===== config.mk =====
export PLATFORM = asap7
export DESIGN_NAME = alu_arbiter
export DESIGN_NICKNAME = d
export VERILOG_FILES = /design/src/rtl/alu_arbiter.sv
export SDC_FILE = /design/constraint.sdc
export NUM_CORES = 1
export LEC_CHECK = 0
export ABC_AREA = 1
export BUFFER_PORTS_ARGS = -buffer_cell BUFx4_ASAP7_75t_R
export CAP_MARGIN = 30
export CORE_MARGIN = 2
export CORE_UTILIZATION = 39
export CORNER = BC
export DETAILED_ROUTE_END_ITERATION = 16
export PLACE_DENSITY_LB_ADDON = 0.05
export SLEW_MARGIN = 20
export SYNTH_ARGS = -nofsm -noshare
export SYNTH_HDL_FRONTEND = slang
export SYNTH_SLANG_ARGS = --single-unit

===== constraint.sdc =====
# times in ps, capacitances in fF
create_clock -name clk -period 265 [get_ports clk]
set_input_delay 39.75 -clock clk [delete_from_list [all_inputs] [get_ports clk]]
set_output_delay 39.75 -clock clk [all_outputs]
set_load 1 [all_outputs]

===== src/rtl/alu_arbiter.sv =====
// alu_arbiter: two-requester front end for a single shared combinational ALU.
// A request is registered into a one-deep issue stage, drives the ALU for one
// cycle, and its result is parked in a per-requester response buffer.
// Build option: define ALU_ARB_RR_EN for round-robin arbitration on contention;
// otherwise requester 0 has fixed priority and no pointer register is built.
module alu_arbiter (
  input  logic        clk,
  input  logic        rst,
  input  logic        req0_valid,
  output logic        req0_ready,
  input  logic [31:0] req0_a,
  input  logic [31:0] req0_b,
  input  logic [3:0]  req0_op,
  input  logic        req1_valid,
  output logic        req1_ready,
  input  logic [31:0] req1_a,
  input  logic [31:0] req1_b,
  input  logic [3:0]  req1_op,
  output logic        rsp0_valid,
  input  logic        rsp0_ready,
  output logic [31:0] rsp0_data,
  output logic        rsp1_valid,
  input  logic        rsp1_ready,
  output logic [31:0] rsp1_data,
  output logic [31:0] alu_a,
  output logic [31:0] alu_b,
  output logic [3:0]  alu_op,
  input  logic [31:0] alu_out
);

  // Don't-care op code presented to the ALU while nothing is issuing.
  localparam logic [3:0] ALU_XXX = 4'hF;

  logic        iss_valid_q, iss_valid_d;
  logic        iss_id_q, iss_id_d;
  logic [31:0] iss_a_q, iss_a_d;
  logic [31:0] iss_b_q, iss_b_d;
  logic [3:0]  iss_op_q, iss_op_d;

  logic        rsp0_valid_q, rsp0_valid_d;
  logic        rsp1_valid_q, rsp1_valid_d;
  logic [31:0] rsp0_data_q, rsp0_data_d;
  logic [31:0] rsp1_data_q, rsp1_data_d;

`ifdef ALU_ARB_RR_EN
  logic        last_q, last_d;
`endif

  logic slot_free0, slot_free1;
  logic eligible0, eligible1;
  logic grant0, grant1;

  // A requester may issue only when it has nothing in the ALU and no parked response.
  always_comb begin
    slot_free0 = !(iss_valid_q && !iss_id_q) && !rsp0_valid_q;
    slot_free1 = !(iss_valid_q && iss_id_q) && !rsp1_valid_q;
    eligible0  = req0_valid && slot_free0;
    eligible1  = req1_valid && slot_free1;
  end

  // Pick at most one winner; nobody is granted while reset is held.
  always_comb begin
    grant0 = 1'b0;
    grant1 = 1'b0;
    if (!rst) begin
      if (eligible0 && eligible1) begin
`ifdef ALU_ARB_RR_EN
        if (last_q) grant0 = 1'b1;
        else        grant1 = 1'b1;
`else
        grant0 = 1'b1;
`endif
      end else begin
        grant0 = eligible0;
        grant1 = eligible1;
      end
    end
  end

  assign req0_ready = grant0;
  assign req1_ready = grant1;

  // Load the issue stage from the winner; it empties itself after one cycle.
  always_comb begin
    iss_valid_d = grant0 || grant1;
    iss_id_d    = iss_id_q;
    iss_a_d     = iss_a_q;
    iss_b_d     = iss_b_q;
    iss_op_d    = iss_op_q;
    if (grant1) begin
      iss_id_d = 1'b1;
      iss_a_d  = req1_a;
      iss_b_d  = req1_b;
      iss_op_d = req1_op;
    end else if (grant0) begin
      iss_id_d = 1'b0;
      iss_a_d  = req0_a;
      iss_b_d  = req0_b;
      iss_op_d = req0_op;
    end
  end

  // Drop a response on its handshake, and park the ALU result for the issuing requester.
  always_comb begin
    rsp0_valid_d = rsp0_valid_q;
    rsp1_valid_d = rsp1_valid_q;
    rsp0_data_d  = rsp0_data_q;
    rsp1_data_d  = rsp1_data_q;
    if (rsp0_valid_q && rsp0_ready) rsp0_valid_d = 1'b0;
    if (rsp1_valid_q && rsp1_ready) rsp1_valid_d = 1'b0;
    if (iss_valid_q && !iss_id_q) begin
      rsp0_valid_d = 1'b1;
      rsp0_data_d  = alu_out;
    end
    if (iss_valid_q && iss_id_q) begin
      rsp1_valid_d = 1'b1;
      rsp1_data_d  = alu_out;
    end
  end

`ifdef ALU_ARB_RR_EN
  // Remember who won last; the pointer only moves when someone is granted.
  always_comb begin
    last_d = last_q;
    if (grant0) last_d = 1'b0;
    if (grant1) last_d = 1'b1;
  end
`endif

  // State registers; reset empties the pipe and discards anything in flight.
  always_ff @(posedge clk) begin
    if (rst) begin
      iss_valid_q  <= 1'b0;
      iss_id_q     <= 1'b0;
      iss_a_q      <= 32'd0;
      iss_b_q      <= 32'd0;
      iss_op_q     <= ALU_XXX;
      rsp0_valid_q <= 1'b0;
      rsp1_valid_q <= 1'b0;
      rsp0_data_q  <= 32'd0;
      rsp1_data_q  <= 32'd0;
`ifdef ALU_ARB_RR_EN
      last_q       <= 1'b1;
`endif
    end else begin
      iss_valid_q  <= iss_valid_d;
      iss_id_q     <= iss_id_d;
      iss_a_q      <= iss_a_d;
      iss_b_q      <= iss_b_d;
      iss_op_q     <= iss_op_d;
      rsp0_valid_q <= rsp0_valid_d;
      rsp1_valid_q <= rsp1_valid_d;
      rsp0_data_q  <= rsp0_data_d;
      rsp1_data_q  <= rsp1_data_d;
`ifdef ALU_ARB_RR_EN
      last_q       <= last_d;
`endif
    end
  end

  assign alu_a      = iss_valid_q ? iss_a_q  : 32'd0;
  assign alu_b      = iss_valid_q ? iss_b_q  : 32'd0;
  assign alu_op     = iss_valid_q ? iss_op_q : ALU_XXX;
  assign rsp0_valid = rsp0_valid_q;
  assign rsp1_valid = rsp1_valid_q;
  assign rsp0_data  = rsp0_data_q;
  assign rsp1_data  = rsp1_data_q;

endmodule


===== asap7_excerpts/config.mk =====
# From asap7/config.mk (excerpt)
# The design's config.mk overrides what is set with ?=.
export DONT_USE_CELLS          = *x1p*_ASAP7* *xp*_ASAP7*
export DONT_USE_CELLS          += SDF* ICG*
export IO_PLACER_H             ?= M4
export IO_PLACER_V             ?= M5
export MIN_ROUTING_LAYER       ?= M2
export MIN_CLK_ROUTING_LAYER   ?= M4
export MAX_ROUTING_LAYER       ?= M7

===== asap7_excerpts/tech.lef =====
# From asap7/lef/asap7_tech_1x_201209.lef (excerpt)
LAYER M2
  TYPE ROUTING ;
  DIRECTION HORIZONTAL ;
  WIDTH 0.018 ;
  PITCH 0.045 0.036 ;
END M2
LAYER M3
  TYPE ROUTING ;
  DIRECTION VERTICAL ;
  PITCH 0.036 ;
  WIDTH 0.018 ;
END M3
LAYER M4
  TYPE ROUTING ;
  DIRECTION HORIZONTAL ;
  PITCH 0.048 ;
  WIDTH 0.024 ;
END M4
LAYER M5
  TYPE ROUTING ;
  DIRECTION VERTICAL ;
  PITCH 0.048 ;
  WIDTH 0.024 ;
END M5
LAYER M6
  TYPE ROUTING ;
  DIRECTION HORIZONTAL ;
  PITCH 0.064 ;
  WIDTH 0.032 ;
END M6
LAYER M7
  TYPE ROUTING ;
  DIRECTION VERTICAL ;
  PITCH 0.064 ;
  WIDTH 0.032 ;
  TYPE ROUTING ;
  DIRECTION VERTICAL ;
END M7
# From asap7/lef/asap7sc7p5t_28_R_1x_220121a.lef (excerpt)
SITE asap7sc7p5t
  CLASS CORE ;
  SIZE 0.054 BY 0.270 ;
END asap7sc7p5t

===== asap7_excerpts/setRC.tcl =====
# From asap7/setRC.tcl (excerpt)
# kohm/um and fF/um, for estimates until the routed wires are extracted.
set_layer_rc -layer M2 -resistance 4.62311E-02 -capacitance 1.84542E-01
set_layer_rc -layer M3 -resistance 3.63251E-02 -capacitance 1.53955E-01
set_layer_rc -layer M4 -resistance 2.03083E-02 -capacitance 1.89434E-01
set_layer_rc -layer M5 -resistance 1.93005E-02 -capacitance 1.71593E-01
set_layer_rc -layer M6 -resistance 1.18619E-02 -capacitance 1.76146E-01
set_layer_rc -layer M7 -resistance 1.25311E-02 -capacitance 1.47030E-01
set_wire_rc -signal -resistance 3.23151E-02 -capacitance 1.73323E-01
set_wire_rc -clock -resistance 5.13971E-02 -capacitance 1.44549E-01

===== asap7_excerpts/cells.lib =====
/* An excerpt, not the whole library; the values are those that the flow read. Cells: for some kinds
   of gate, the type with the most total area after synthesis of run 1. It also covers part of the
   worst setup path after layout of run 1. Some of that path's arcs have their delay table, with
   only the index points near the path's slews and loads. Units and nominal conditions, the same in
   each file, are given once. Other cells, attributes and tables are omitted. */
/* asap7/lib/NLDM/asap7sc7p5t_AO_RVT_FF_nldm_211120.lib.gz */
library (asap7sc7p5t_AO_RVT_FF_nldm_211120) {
  delay_model : table_lookup;
  capacitive_load_unit (1,ff);
  leakage_power_unit : "1pW";
  time_unit : "1ps";
  voltage_unit : "1V";
  nom_temperature : 0;
  nom_voltage : 0.77;
  operating_conditions (PVT_0P77V_0C) {
    process : 1;
    temperature : 0;
    voltage : 0.77;
  }
  cell (AO31x2_ASAP7_75t_R) {
    area : 0.23328;
    leakage_power () {
      value : 141.733;
    }
    pin (Y) {
      direction : output;
      function : "(A1 * A2 * A3) + (B)";
    }
    pin (A1) {
      direction : input;
      capacitance : 1.23661;
    }
    pin (A2) {
      direction : input;
      capacitance : 1.15767;
    }
    pin (A3) {
      direction : input;
      capacitance : 1.1476;
    }
    pin (B) {
      direction : input;
      capacitance : 0.995971;
    }
  }
}
/* asap7/lib/NLDM/asap7sc7p5t_INVBUF_RVT_FF_nldm_220122.lib.gz */
library (asap7sc7p5t_INVBUF_RVT_FF_nldm_211120) {
  lu_table_template (delay_template_7x7_x1) {
    variable_1 : input_net_transition;
    variable_2 : total_output_net_capacitance;
  }
  cell (BUFx10_ASAP7_75t_R) {
    area : 0.20412;
    pin (Y) {
      direction : output;
      function : "A";
      timing () {
        related_pin : "A";
        timing_sense : positive_unate;
        timing_type : combinational;
        cell_rise (delay_template_7x7_x1) {
          index_1 ("10, 20, 40");
          index_2 ("23.04, 46.08, 92.16, 184.32");
          values ( \
            "22.6443, 29.5095, 42.6653, 68.6697", \
            "25.6677, 32.5066, 45.6621, 71.6952", \
            "30.3877, 37.3048, 50.4768, 76.506" \
          );
        }
      }
    }
    pin (A) {
      direction : input;
      capacitance : 1.3354;
    }
  }
  cell (BUFx4_ASAP7_75t_R) {
    area : 0.10206;
    pin (Y) {
      direction : output;
      function : "A";
      timing () {
        related_pin : "A";
        timing_sense : positive_unate;
        timing_type : combinational;
        cell_fall (delay_template_7x7_x1) {
          index_1 ("20, 40");
          index_2 ("2.88, 5.76");
          values ( \
            "23.9217, 26.5185", \
            "30.1347, 32.7855" \
          );
        }
      }
    }
    pin (A) {
      direction : input;
      capacitance : 0.581966;
    }
  }
}
/* asap7/lib/NLDM/asap7sc7p5t_OA_RVT_FF_nldm_211120.lib.gz */
library (asap7sc7p5t_OA_RVT_FF_nldm_211120) {
  cell (OA21x2_ASAP7_75t_R) {
    area : 0.10206;
    leakage_power () {
      value : 118.393;
    }
    pin (Y) {
      direction : output;
      function : "(A1 * B) + (A2 * B)";
    }
    pin (A1) {
      direction : input;
      capacitance : 0.618357;
    }
    pin (A2) {
      direction : input;
      capacitance : 0.64849;
    }
    pin (B) {
      direction : input;
      capacitance : 0.636321;
    }
  }
}
/* asap7/lib/NLDM/asap7sc7p5t_SIMPLE_RVT_FF_nldm_211120.lib.gz */
library (asap7sc7p5t_SIMPLE_RVT_FF_nldm_250407) {
  lu_table_template (delay_template_7x7) {
    variable_1 : input_net_transition;
    variable_2 : total_output_net_capacitance;
  }
  cell (NAND3x1_ASAP7_75t_R) {
    area : 0.16038;
    cell_leakage_power : 109.163;
    leakage_power () {
      value : 109.163;
    }
    pin (Y) {
      direction : output;
      function : "(!A) + (!B) + (!C)";
    }
    pin (A) {
      direction : input;
      capacitance : 1.42068;
    }
    pin (B) {
      direction : input;
      capacitance : 1.38196;
    }
    pin (C) {
      direction : input;
      capacitance : 1.33341;
    }
  }
  cell (NOR2x1_ASAP7_75t_R) {
    area : 0.08748;
    cell_leakage_power : 45.8729;
    leakage_power () {
      value : 45.8729;
    }
    pin (Y) {
      direction : output;
      function : "(!A * !B)";
      timing () {
        related_pin : "A";
        timing_sense : negative_unate;
        timing_type : combinational;
        cell_fall (delay_template_7x7) {
          index_1 ("80, 160");
          index_2 ("0.72, 1.44");
          values ( \
            "18.0619, 21.9238", \
            "23.8376, 28.8276" \
          );
        }
      }
    }
    pin (A) {
      direction : input;
      capacitance : 1.08944;
    }
    pin (B) {
      direction : input;
      capacitance : 1.10419;
    }
  }
}
/* asap7/lib/NLDM/asap7sc7p5t_SEQ_RVT_FF_nldm_220123.lib */
library (asap7sc7p5t_SEQ_RVT_FF_nldm_220123) {
  lu_table_template (delay_template_7x7) {
    variable_1 : input_net_transition;
    variable_2 : total_output_net_capacitance;
  }
  cell (DFFHQNx1_ASAP7_75t_R) {
    area : 0.2916;
    leakage_power () {
      value : 150.698;
    }
    pin (QN) {
      direction : output;
      function : "IQN";
    }
    pin (CLK) {
      direction : input;
      capacitance : 0.52201;
    }
    pin (D) {
      direction : input;
      capacitance : 0.62135;
    }
    ff (IQN,IQNN) {
      clocked_on : "CLK";
      next_state : "!D";
    }
  }
  cell (DFFHQNx2_ASAP7_75t_R) {
    area : 0.30618;
    pin (QN) {
      direction : output;
      function : "IQN";
      timing () {
        related_pin : "CLK";
        timing_sense : non_unate;
        timing_type : rising_edge;
        cell_rise (delay_template_7x7) {
          index_1 ("5, 10, 20");
          index_2 ("5.76, 11.52");
          values ( \
            "49.3688, 59.2733", \
            "50.9558, 60.8703", \
            "53.5183, 63.422" \
          );
        }
      }
    }
    pin (CLK) {
      direction : input;
      capacitance : 0.521959;
    }
    pin (D) {
      direction : input;
      capacitance : 0.621553;
    }
    ff (IQN,IQNN) {
      clocked_on : "CLK";
      next_state : "!D";
    }
  }
}

After elaboration in Yosys (flattened, before gate mapping):

Cells that the tools add are included.

* register bits after elaboration: 136
* output and inout bits: 136

* reduce and logical (&&, ||, !) cells: 18
* mux-type cells: 19

Operators with widths (number)
* 2-to-1 mux 32 bit: 6
* 2-to-1 mux 4 bit: 3
* 2-to-1 mux 1 bit: 10
* logical AND 1 bit: 9
* nonzero test 2 bit: 3
* zero test 1 bit: 5
* logical OR 1 bit: 1

Longest topological paths before layout:

Gate-level depths: netlist of run 1.

* word-level depth: 10
* mapped depth: 10

Worst setup path after synthesis of run 1:

OpenSTA, ideal clock, no wires.

* path type: register to output
* from: register iss_id_q
* to: output req1_ready
* path slack: 64.1 ps
* data required time: 225.2 ps
* data arrival time: 161.2 ps
* stages on the path, launching flop included: 7
* cells stage by stage: DFFHQNx1 INVx2 NOR2x1 NOR2x1 BUFx3 BUFx2 NOR2x1

* word-level cells in the longest chain between the ends: 8
* elaborated cells between the ends (all ways): 12
* classes of those cells: mux: 2; reduce/logical: 10

RTL lines
* from (decl): line 35 `logic iss_id_q, iss_id_d;`
* from (signal assigned): line 147 `iss_id_q <= iss_id_d;`
* zero test 1 bit: line 55 `slot_free0 = !(iss_valid_q && !iss_id_q) && !rsp0_valid_q;`
* logical AND 1 bit: line 55
* zero test 1 bit: line 55
* logical AND 1 bit: line 55
* logical AND 1 bit: line 57 `eligible0 = req0_valid && slot_free0;`
* logical AND 1 bit: line 66 `if (eligible0 && eligible1) begin`
* 2-to-1 mux 1 bit *: line 66
* 2-to-1 mux 1 bit *: line 65 `if (!rst) begin`
* to (decl): line 15 `output logic req1_ready,`

Every way passes the cells marked *; elsewhere a longest branch is shown, timed or not.

Worst setup path after layout of run 1:

* from: register iss_valid_q
* to: output alu_b[9]

* word-level cells in the longest chain between the ends: 1

RTL lines
* from (decl): line 34 `logic iss_valid_q, iss_valid_d;`
* from (signal assigned): line 146 `iss_valid_q <= iss_valid_d;`
* 2-to-1 mux 32 bit: line 162 `assign alu_b = iss_valid_q ? iss_b_q : 32'd0;`
* to (decl): line 26 `output logic [31:0] alu_b,`

No other way between the ends.

Cells and area after synthesis of run 1, for the excerpt's cell types:

Instances and area
* DFFHQNx1: number 136, total area 39.658 sq um
* AO31x2: number 64, total area 14.930 sq um
* OA21x2: number 130, total area 13.268 sq um
* NOR2x1: number 134, total area 11.722 sq um
* NAND3x1: number 68, total area 10.906 sq um
* types not in the excerpt (15): number 460, total area 35.386 sq um
* all cells: number 992, total area 125.869 sq um

Worst setup path after layout of run 1, arc by arc:

Extracted parasitics: loads include the wires, and delays are computed at the effective capacitance, not at the whole load.

* path type: register to output
* launch clock arrival: 63.0 ps

Arc by arc
* DFFHQNx2: arc CLK->QN, transitions rise->rise, input wire delay 0.0 ps, slew at the input 13.7 ps, fanout 5, output load 5.88 fF, arc delay 51.9 ps
* BUFx10: arc A->Y, transitions rise->rise, input wire delay 0.7 ps, slew at the input 30.0 ps, fanout 49, output load 69.09 fF, arc delay 30.6 ps
* NOR2x1: arc A->Y, transitions rise->fall, input wire delay 30.7 ps, slew at the input 105.8 ps, fanout 1, output load 0.66 fF, arc delay 19.6 ps
* BUFx4: arc A->Y, transitions fall->fall, input wire delay 0.1 ps, slew at the input 22.6 ps, fanout 1, output load 1.64 fF, arc delay 23.6 ps

* data arrival time: 220.3 ps
* data required time: 225.2 ps
* path slack: 4.9 ps

==> flow_summary.toml, run 1 <==
[placed_design]
post_dp_cell_area_sq_um = 158
dp_hpwl_um = 2600
globalplace.congestion = 0.560
dp_slack_ps = 52.4
port_buffers = 309

[yosys]
syn_avg_cell_area_sq_um = 0.127
synth_cells = 992
synth_seq_cells = 136
synthArstFlopShare_pct = 0
ys_seq_area_share_pct = 31.5
syn-num-nets = 1166
syn_area_sq_um = 126
synth_top_cells_by_area = "DFFHQNx1 (32%), AO31x2 (12%), OA21x2 (11%), NOR2x1 (9.3%), NAND3x1 (8.7%)"
synth_ff_type = "DFFHQNx1"
ys_types = 20
yosys.area.top_type_share_pct = 31.5
yosys_warnings = 1
yosysTopAreaCell = "DFFHQNx1"

[setup_path]
cp.required_ps = 225
path_delay_family = "buffers and inverters"
cpPeakStageDelay_ps = 52
slowest_stage = "DFFHQNx2"
crit_buf_inv = 2
cp-start-kind = "register"
worstPathCellList = "BUFx10, NOR2x1, BUFx4"
crit_type = "reg2out"
crit_fanout = 49
arrival_ps = 220
rrSetupSlack_ps = 23
endpoint_kind = "output port"

[layout]
post-route-util_pct = 53.5
multiInputGateArea_sq_um = 70.2
nFillCells = 1708
final_cell_area_sq_um = 168
final-seq-area_sq_um = 39.7
areaGrowthSynthToFinish_pct = 33.3
n_antenna_cell = 0
layout-drive-gt1-share_pct = 47.1
layout.nets = 1471

[timing]
layout_setup_ws_ps = 4.93
finalHoldViolations = 0
finalCritPeriodShare_pct = 98.1
setup_violations = 0
clock.fmax_mhz = 3850
slew_headroom_pct = 55.7
finalClockSkew_ps = 4.78
period_needed_ps = 260
setup-tns-final_ps = 0
worst_slew_pin_slew_ps = 142
grt_setup_unrepaired = "no"
slew_violations = 0

[routing]
dr.pass1.iters = 4
drc_errors = 0
dr_wl_m4_um = 394
dr_wl_m3_um = 1450
wire_per_inst_um = 2.46
drtAntennaViolNets = 0
via_per_inst = 6.51
wl_m2_um = 1360
drtIter0Drc = 116
vias = 9371
drt-total-wl_um = 3540

[clock_network]
clk_path_buf_depth = 2
clock_latency_ps = 63
clock-sinks = 136
cts_tree = "built"
cts_buffers = 17
htree_num_levels = 4
clockRootBuffer = "BUFx4"
clk_pin_slew_ps = 16

[grt]
grt_max_degree = 69
grtUsageTotal_pct = 8.74
overflow = 0
grt_first_pass_wirelength_um = 5290
grt_pass1_vias = 8888

[floorplan]
start_util_pct = 40.1
io_pins = 310
die_y_um = 22.0
core-area_sq_um = 314
die-area_sq_um = 482
die_w_um = 22.0
rows = 65

[power]
vdd_drop_max_uv = 5130
power_density_nw_per_um2 = 15200
p_leak_uw = 0.100

[min_path]
hold_class = "in2reg"

[status]
outcome = "finished, final reports clean"

[flow_run]
maxCapViolations = 0
-- sequential cells by signal, summed over array words and instances (netlist names) --
signal       count
iss_a_q         32
iss_op_q         4
rsp0_data       32
iss_valid_q      1
iss_id_q         1
rsp1_data       32
rsp1_valid       1
iss_b_q         32
rsp0_valid       1
-- repair_timing --
action / 4_1_cts / 5_1_grt
hold buffers: 34 / 0
pin swaps: 1 / 0
endpoints found under the setup margin: 5 / 30
gates resized for setup: 1 / 8
hold endpoints to repair: 34 / 0
setup buffers: 5 / 0
-- power by group --
group / internal (uW) / total [uW] / switching [uW] / leakage (uW)
clock: 422 / 845 / 423 / 0.00486
sequential: 882 / 936 / 54.1 / 0.0219
combinational: 381 / 762 / 381 / 0.0734
total: 1680 / 2540 / 858 / 0.100
-- path summary, 6_finish.rpt --
check | startpoint | endpoint | cells past startpoint
worst max-delay path | iss_valid_q$_SDFF_PP0_ | alu_b[9] | 3
worst min-delay path | req0_a[16] | iss_a_q[16]$_SDFFE_PP0P_ | 5
worst max register to register | rsp0_valid$_SDFFE_PP0P_ | iss_b_q[12]$_SDFFE_PP0P_ | 8
worst min register to register | rsp0_data[2]$_SDFFE_PP0P_ | rsp0_data[2]$_SDFFE_PP0P_ | 2
-- worst min-delay path, delay by kind of cell --
kind | cells | cell delay, ps
buffers and inverters | 2 | 21
AO/OA/AOI/OAI | 2 | 13
AND/OR/NAND/NOR | 1 | 6
-- cells in the final DEF (no fill, tap or decap), types with 4 or more instances in the layout --
| cell type | n |
|---|---|
| NAND3x1 | 68 |
| DFFHQNx1 | 134 |
| AOI21x1 | 74 |
| BUFx6f | 10 |
| OAI21x1 | 65 |
| NOR3x1 | 4 |
| BUFx3 | 16 |
| AO31x2 | 64 |
| NOR2x1 | 127 |
| NAND2x2 | 5 |
| BUFx2 | 34 |
| OA21x2 | 130 |
| CKINVDCx6p67 | 5 |
| NOR2x2 | 8 |
| BUFx10 | 17 |
| BUFx4 | 310 |
| NAND2x1 | 13 |
| INVx1 | 208 |
-- Yosys cell counts (4+ instances only) --
| cell type | instances |
|---|---|
| NAND3x1 | 68 |
| BUFx6f | 5 |
| NAND2x2 | 4 |
| NOR3x1 | 4 |
| INVx1 | 208 |
| AO31x2 | 64 |
| BUFx3 | 11 |
| DFFHQNx1 | 136 |
| AOI21x1 | 74 |
| OA21x2 | 130 |
| BUFx4f | 8 |
| NAND2x1 | 14 |
| NOR2x1 | 134 |
| OAI21x1 | 65 |
| BUFx2 | 62 |
-- area by class of cell --
cell class | count | share of cell area [%]
clock buffers | 18 | 2.08
multi-input cells | 559 | 41.8
flip-flops and latches | 136 | 23.6
clock inverters | 14 | 2.02
inverters | 211 | 5.55
well taps | 130 | 2.26
repair buffers | 372 | 22.6
-- metrics by stage --
stage                     cells  hold slack [ps]  total power, uW
after CTS                  1440             3.68             2560
after global routing       1440             1.49             2620
after floorplan             992             45.3             1460
final                      1440             4.21             2540
after detailed placement   1369             45.8             1710
after global placement     1369             46.0             1710
-- routing by layer --
| metal | global-route usage [%] | vias to the layer above | part of all wire (%) |
|---|---|---|---|
| M1 | - | 3771 | - |
| M2 | 18.8 | 4879 | 38 |
| M3 | 14.9 | 497 | 41 |
| M4 | 4.56 | 220 | 11 |
| M5 | 5.15 | 4 | 9.4 |
| M6 | 0 | 0 | 0 |
| M7 | 0 | - | 0 |
-- cells by family after synthesis --
kind of cell | Yosys count | share of synthesized area (%)
AOI/OAI and AO/OA | 334 | 35.4
buffers and inverters | 297 | 13.1
DFF | 136 | 31.5
and+or+nand+nor | 225 | 20.0
Power figures use the tool's default switching activity.
==> run 2: changes to the inputs <==
- CORE_UTILIZATION: 39 -> 53
==> run 2 against run 1 <==
Net effect: sequential power is essentially flat; combinational power rose by 2%; clock power up 28%; via count rose by 1.2%; largest cell class unchanged.
==> flow_summary.toml, run 2 (synthesized netlist as in run 1, its figures left out) <==
[status]
outcome = "finished, final reports clean"

[routing]
dr_wl_m4_um = 387
via_per_inst = 6.58
wire_per_inst_um = 2.25
drc_errors = 0
vias = 9479
drtAntennaViolNets = 0
dr_wl_m3_um = 1360
drt-total-wl_um = 3240
dr.pass1.iters = 4
wl_m2_um = 1240
drtIter0Drc = 160

[timing]
finalHoldViolations = 0
slew_violations = 0
slew_headroom_pct = 45.5
worst_slew_pin_slew_ps = 174
setup_violations = 0
clock.fmax_mhz = 3860
setup-tns-final_ps = 0
finalCritPeriodShare_pct = 97.8
layout_setup_ws_ps = 5.81
period_needed_ps = 259
finalClockSkew_ps = 4.27

[floorplan]
die_y_um = 19.4
rows = 56
start_util_pct = 54.3
io_pins = 310
die_w_um = 19.4
core-area_sq_um = 232
die-area_sq_um = 377

[layout]
final_common_cell = "BUFx4"
layout_common_cells = "BUFx4 (310), INVx1 (208), DFFHQNx1 (132)"
multiInputGateArea_sq_um = 70.2
layout.nets = 1490
layout-drive-gt1-share_pct = 47.9
final-seq-area_sq_um = 39.7
areaGrowthSynthToFinish_pct = 35.0
post-route-util_pct = 73.3
n_antenna_cell = 0
nFillCells = 1224

[setup_path]
cp-start-kind = "register"
reg2reg_depth = 8
worstPathCellList = "BUFx6f, BUFx12f, NOR2x1, BUFx4"
crit_fanout = 49
cp.required_ps = 225
endpoint_kind = "output port"
r2r_start = "rsp0_valid$_SDFFE_PP0P_"
r2r-end = "iss_b_q[7]$_SDFFE_PP0P_"
rrSetupSlack_ps = 32
arrival_ps = 219
crit_type = "reg2out"
cpPeakStageDelay_ps = 51
slowest_stage = "DFFHQNx2"

[clock_network]
clockRootBuffer = "BUFx4"
cts_buffers = 17
clk_pin_slew_ps = 14
clock-sinks = 136
htree_num_levels = 4
clk_path_buf_depth = 2
clock_latency_ps = 63
cts_tree = "built"

[placed_design]
dp_hpwl_um = 2380
dp_slack_ps = 44.0
port_buffers = 309
globalplace.congestion = 0.543

[grt]
grt_max_degree = 70
overflow = 0
grt_pass1_vias = 8837
grt_first_pass_wirelength_um = 4940
grtUsageTotal_pct = 10.1

[power]
combPwrFrac_pct = 27.7
p_clk_share_pct = 38.8
p_leak_uw = 0.104
power_switching_uw = 828
vdd_drop_max_uv = 6330
power_frac_seq_pct = 33.5
power_density_nw_per_um2 = 16500
swShare_pct = 29.6
internal_power_uw = 1970

[min_path]
hold_path.startpoint = "rsp1_ready"
hold_class = "in2reg"
holdPathStages = 3
whs_endpoint = "rsp1_valid$_SDFFE_PP0P_"

[flow_run]
maxCapViolations = 0
[run 2: cell types whose count changed in the layout (fill, tap and decap cells not counted), moves of 3 or more]
cell and change:
BUFx24 +4, BUFx3 +15, BUFx6f +4, INVx5 -3
INVx8 +3, CKINVDCx6p67 -4
[run 2: worst max path at each step]
stage          depth (start not counted)                       end               startpoint  slack, ps
2_1_floorplan                          6                req1_ready    iss_id_q$_SDFFE_PP0P_         64
3_3_place_gp                           7  iss_a_q[11]$_SDFFE_PP0P_                      rst         45
3_5_place_dp                           7  iss_a_q[15]$_SDFFE_PP0P_                      rst         44
4_1_cts                                5                req1_ready  rsp1_valid$_SDFFE_PP0P_        0.9
5_1_grt                                4                  alu_b[4]   iss_valid_q$_SDFF_PP0_         -3
6_report                               4                  alu_b[5]   iss_valid_q$_SDFF_PP0_          6
[run 2: what timing repair did]
item / CTS / global route
hold endpoints to repair: 33 / 0
setup buffers: 2 / 11
endpoints found under the setup margin: 1 / 24
hold buffers: 33 / 0
pin swaps: 3 / 4
gates cloned: 0 / 2
resized for setup: 9 / 8
[run 2: final cells by class]
class | count | share of cell area [%]
flip-flops and latches | 136 | 23.4
clock inverters | 8 | 1.10
repair buffers | 390 | 23.2
well taps | 112 | 1.92
clock buffers | 24 | 3.57
multi-input cells | 560 | 41.3
inverters | 211 | 5.48
[run 2: layer usage]
metal | part of all wire, % | global-route usage (%)
M2 | 38 | 21.7
M3 | 42 | 17.6
M4 | 12 | 5.66
M5 | 8.0 | 5.21
M6 | 0 | 0
M7 | 0 | 0
[run 2: worst max-delay path, delay by kind of cell (launching register included)]
| kind | cells | cell delay, ps |
|---|---|---|
| buffers and inverters | 3 | 63 |
| AND/OR/NAND/NOR | 1 | 18 |
| flip-flops | 1 | 51 |
[run 2: power groups by stage]
stage                     clock network (uW)  logic [uW]  registers (uW)
after detailed placement                   0         740             962
after CTS                               1090         762             937
after global placement                     0         737             961
final                                   1080         774             937
after floorplan                            0         509             954
after global routing                    1120         809             940
[run 2: metrics by stage]
stage	total power (uW)	area [sq um]	hold WS, ps	instances
after global placement	1700	158	45.8	1361
after global routing	2860	170	0.850	1441
after detailed placement	1700	158	45.9	1361
after CTS	2790	168	2.08	1428
final	2800	170	4.23	1441
after floorplan	1460	126	45.3	992
==> run 3: changes to the inputs <==
- CELL_PAD_IN_SITES_DETAIL_PLACEMENT: not set -> 1
- CELL_PAD_IN_SITES_GLOBAL_PLACEMENT: not set -> 1
- CORE_UTILIZATION: 53 -> 41
- SLEW_MARGIN: 20 -> 10
==> run 3 against run 2 <==
Net effect: clock-buffer cell count decreased by 5; first-iteration DRC count increased by 1.3%; critical path depth increased by 2; worst hold slack improved by 0.10 ps; flip-flop and latch count unchanged; maximum frequency increased by 0.75%; die area increased by 23%; sequential power about the same; combinational power decreased by 2%.
==> flow_summary.toml, run 3 (synthesized netlist as in run 1, its figures left out) <==
[floorplan]
die-area_sq_um = 463
die_y_um = 21.5
core-area_sq_um = 301
start_util_pct = 41.8
io_pins = 310
die_w_um = 21.5
rows = 64

[timing]
slew_violations = 0
slew_headroom_pct = 51.3
finalHoldViolations = 0
worst_slew_pin_slew_ps = 156
setup_violations = 0
finalCritPeriodShare_pct = 97.1
holdWs_ps = 4.33
grt_setup_unrepaired = "no"
period_needed_ps = 257
clock.fmax_mhz = 3890
setup-tns-final_ps = 0
finalClockSkew_ps = 3.60

[clock_network]
clk_path_buf_depth = 2
clock-sinks = 136
clockRootBuffer = "BUFx4"
clock_latency_ps = 62
cts_buffers = 17
clk_pin_slew_ps = 16
cts_tree = "built"
htree_num_levels = 4

[layout]
final_cells = 1435
layout.nets = 1468
multiInputGateArea_sq_um = 69.9
layout_common_cells = "BUFx4 (310), INVx1 (208), DFFHQNx1 (134)"
final_common_cell = "BUFx4"
n_antenna_cell = 0
final-seq-area_sq_um = 39.7
layout-drive-gt1-share_pct = 46.6
nFillCells = 2147
areaGrowthSynthToFinish_pct = 33.0
post-route-util_pct = 55.6

[power]
p_leak_uw = 0.101
power_frac_seq_pct = 36.2
combPwrFrac_pct = 29.4
internal_power_uw = 1730
vdd_drop_max_uv = 5720
p_clk_share_pct = 34.4
swShare_pct = 33.1
power_switching_uw = 855
power_density_nw_per_um2 = 15500

[routing]
wire_per_inst_um = 2.46
drtIter0Drc = 162
dr_wl_m3_um = 1450
drc_errors = 0
vias = 9392
drt-total-wl_um = 3530
via_per_inst = 6.54
dr_wl_m4_um = 434
wl_m2_um = 1380
drtAntennaViolNets = 0
dr.pass1.iters = 4

[flow_run]
maxCapViolations = 0

[setup_path]
arrival_ps = 218
endpoint_kind = "output port"
cp-start-kind = "input pin"
r2r-end = "iss_b_q[30]$_SDFFE_PP0P_"
cp.required_ps = 225
crit_type = "in2out"
reg2reg_depth = 8
r2r_start = "rsp0_valid$_SDFFE_PP0P_"
crit_fanout = 67
rrSetupSlack_ps = 16

[min_path]
whs_endpoint = "iss_b_q[2]$_SDFFE_PP0P_"
holdPathStages = 5
hold_class = "in2reg"
hold_path.startpoint = "req0_b[2]"

[grt]
overflow = 0
grt_max_degree = 69
grt_pass1_vias = 9158
grtUsageTotal_pct = 9.19
grt_first_pass_wirelength_um = 5310

[placed_design]
dp_hpwl_um = 2590
globalplace.congestion = 0.542
dp.cells = 1367
port_buffers = 309

[status]
outcome = "finished, final reports clean"
-- run 3: changes by cell type in the layout (fill, tap and decap cells not counted), moves of 2 or more --
| cell | delta |
|---|---|
| NOR2x1 | +3 |
| BUFx6f | -5 |
| BUFx3 | -19 |
| INVx6 | +3 |
| DFFHQNx1 | +2 |
| CKINVDCx6p67 | +2 |
| CKINVDCx5p33 | -2 |
| NOR2x2 | -3 |
| BUFx24 | -2 |
| DFFHQNx2 | -2 |
-- run 3: worst max-delay path by stage --
stage	start	endpoint	cells after the start	slack (ps)
after floorplan	iss_id_q$_SDFFE_PP0P_	req1_ready	6	64
after global placement	rst	req0_ready	6	17
after detailed placement	rst	req0_ready	6	18
after CTS	iss_valid_q$_SDFF_PP0_	req1_ready	5	1
after global routing	iss_valid_q$_SDFF_PP0_	alu_a[29]	3	1
final	rst	req0_ready	6	8
-- run 3: worst max-delay path: stages --
cell     delay, ps
BUFx4           17
INVx3            8
BUFx3           44
NAND2x1         53
INVx1           11
BUFx4           21
-- run 3: metrics by stage --
stage	setup WS, ps	total power, uW	cell area (sq um)
global placement	17.2	1710	158
detailed placement	18.1	1710	158
floorplan	64.1	1460	126
CTS	1.07	2610	167
global route	1.14	2670	167
finish	7.74	2590	167
-- run 3: power groups by stage --
stage	Sequential (uW)	Clock [uW]	Combinational, uW
2_1_floorplan	954	0	509
3_3_place_gp	961	0	746
3_5_place_dp	961	0	750
4_1_cts	938	904	768
5_1_grt	941	926	799
6_report	937	890	761
-- run 3: layer usage --
metal  GRT usage [%]  share of wire (%)
M5              4.19                7.4
M3              16.1                 41
M2              19.7                 39
M6                 0                  0
M4              5.44                 12
M7                 0                  0
-- run 3: what timing repair did --
item                                    CTS  global route
endpoints found under the setup margin   47            10
setup buffers                             2             0
hold buffers                             34             0
pin swaps                                 1             0
gates resized for setup                   9             4
endpoints found under the hold margin    34             0
-- run 3: cell type report --
class	instances	share of cell area [%]
Clock buffer	19	2.34
Multi-Input combinational cell	559	41.8
Clock inverter	13	1.61
Inverter	211	5.56
Sequential cell	136	23.7
Timing Repair Buffer	369	22.8
Tap cell	128	2.23
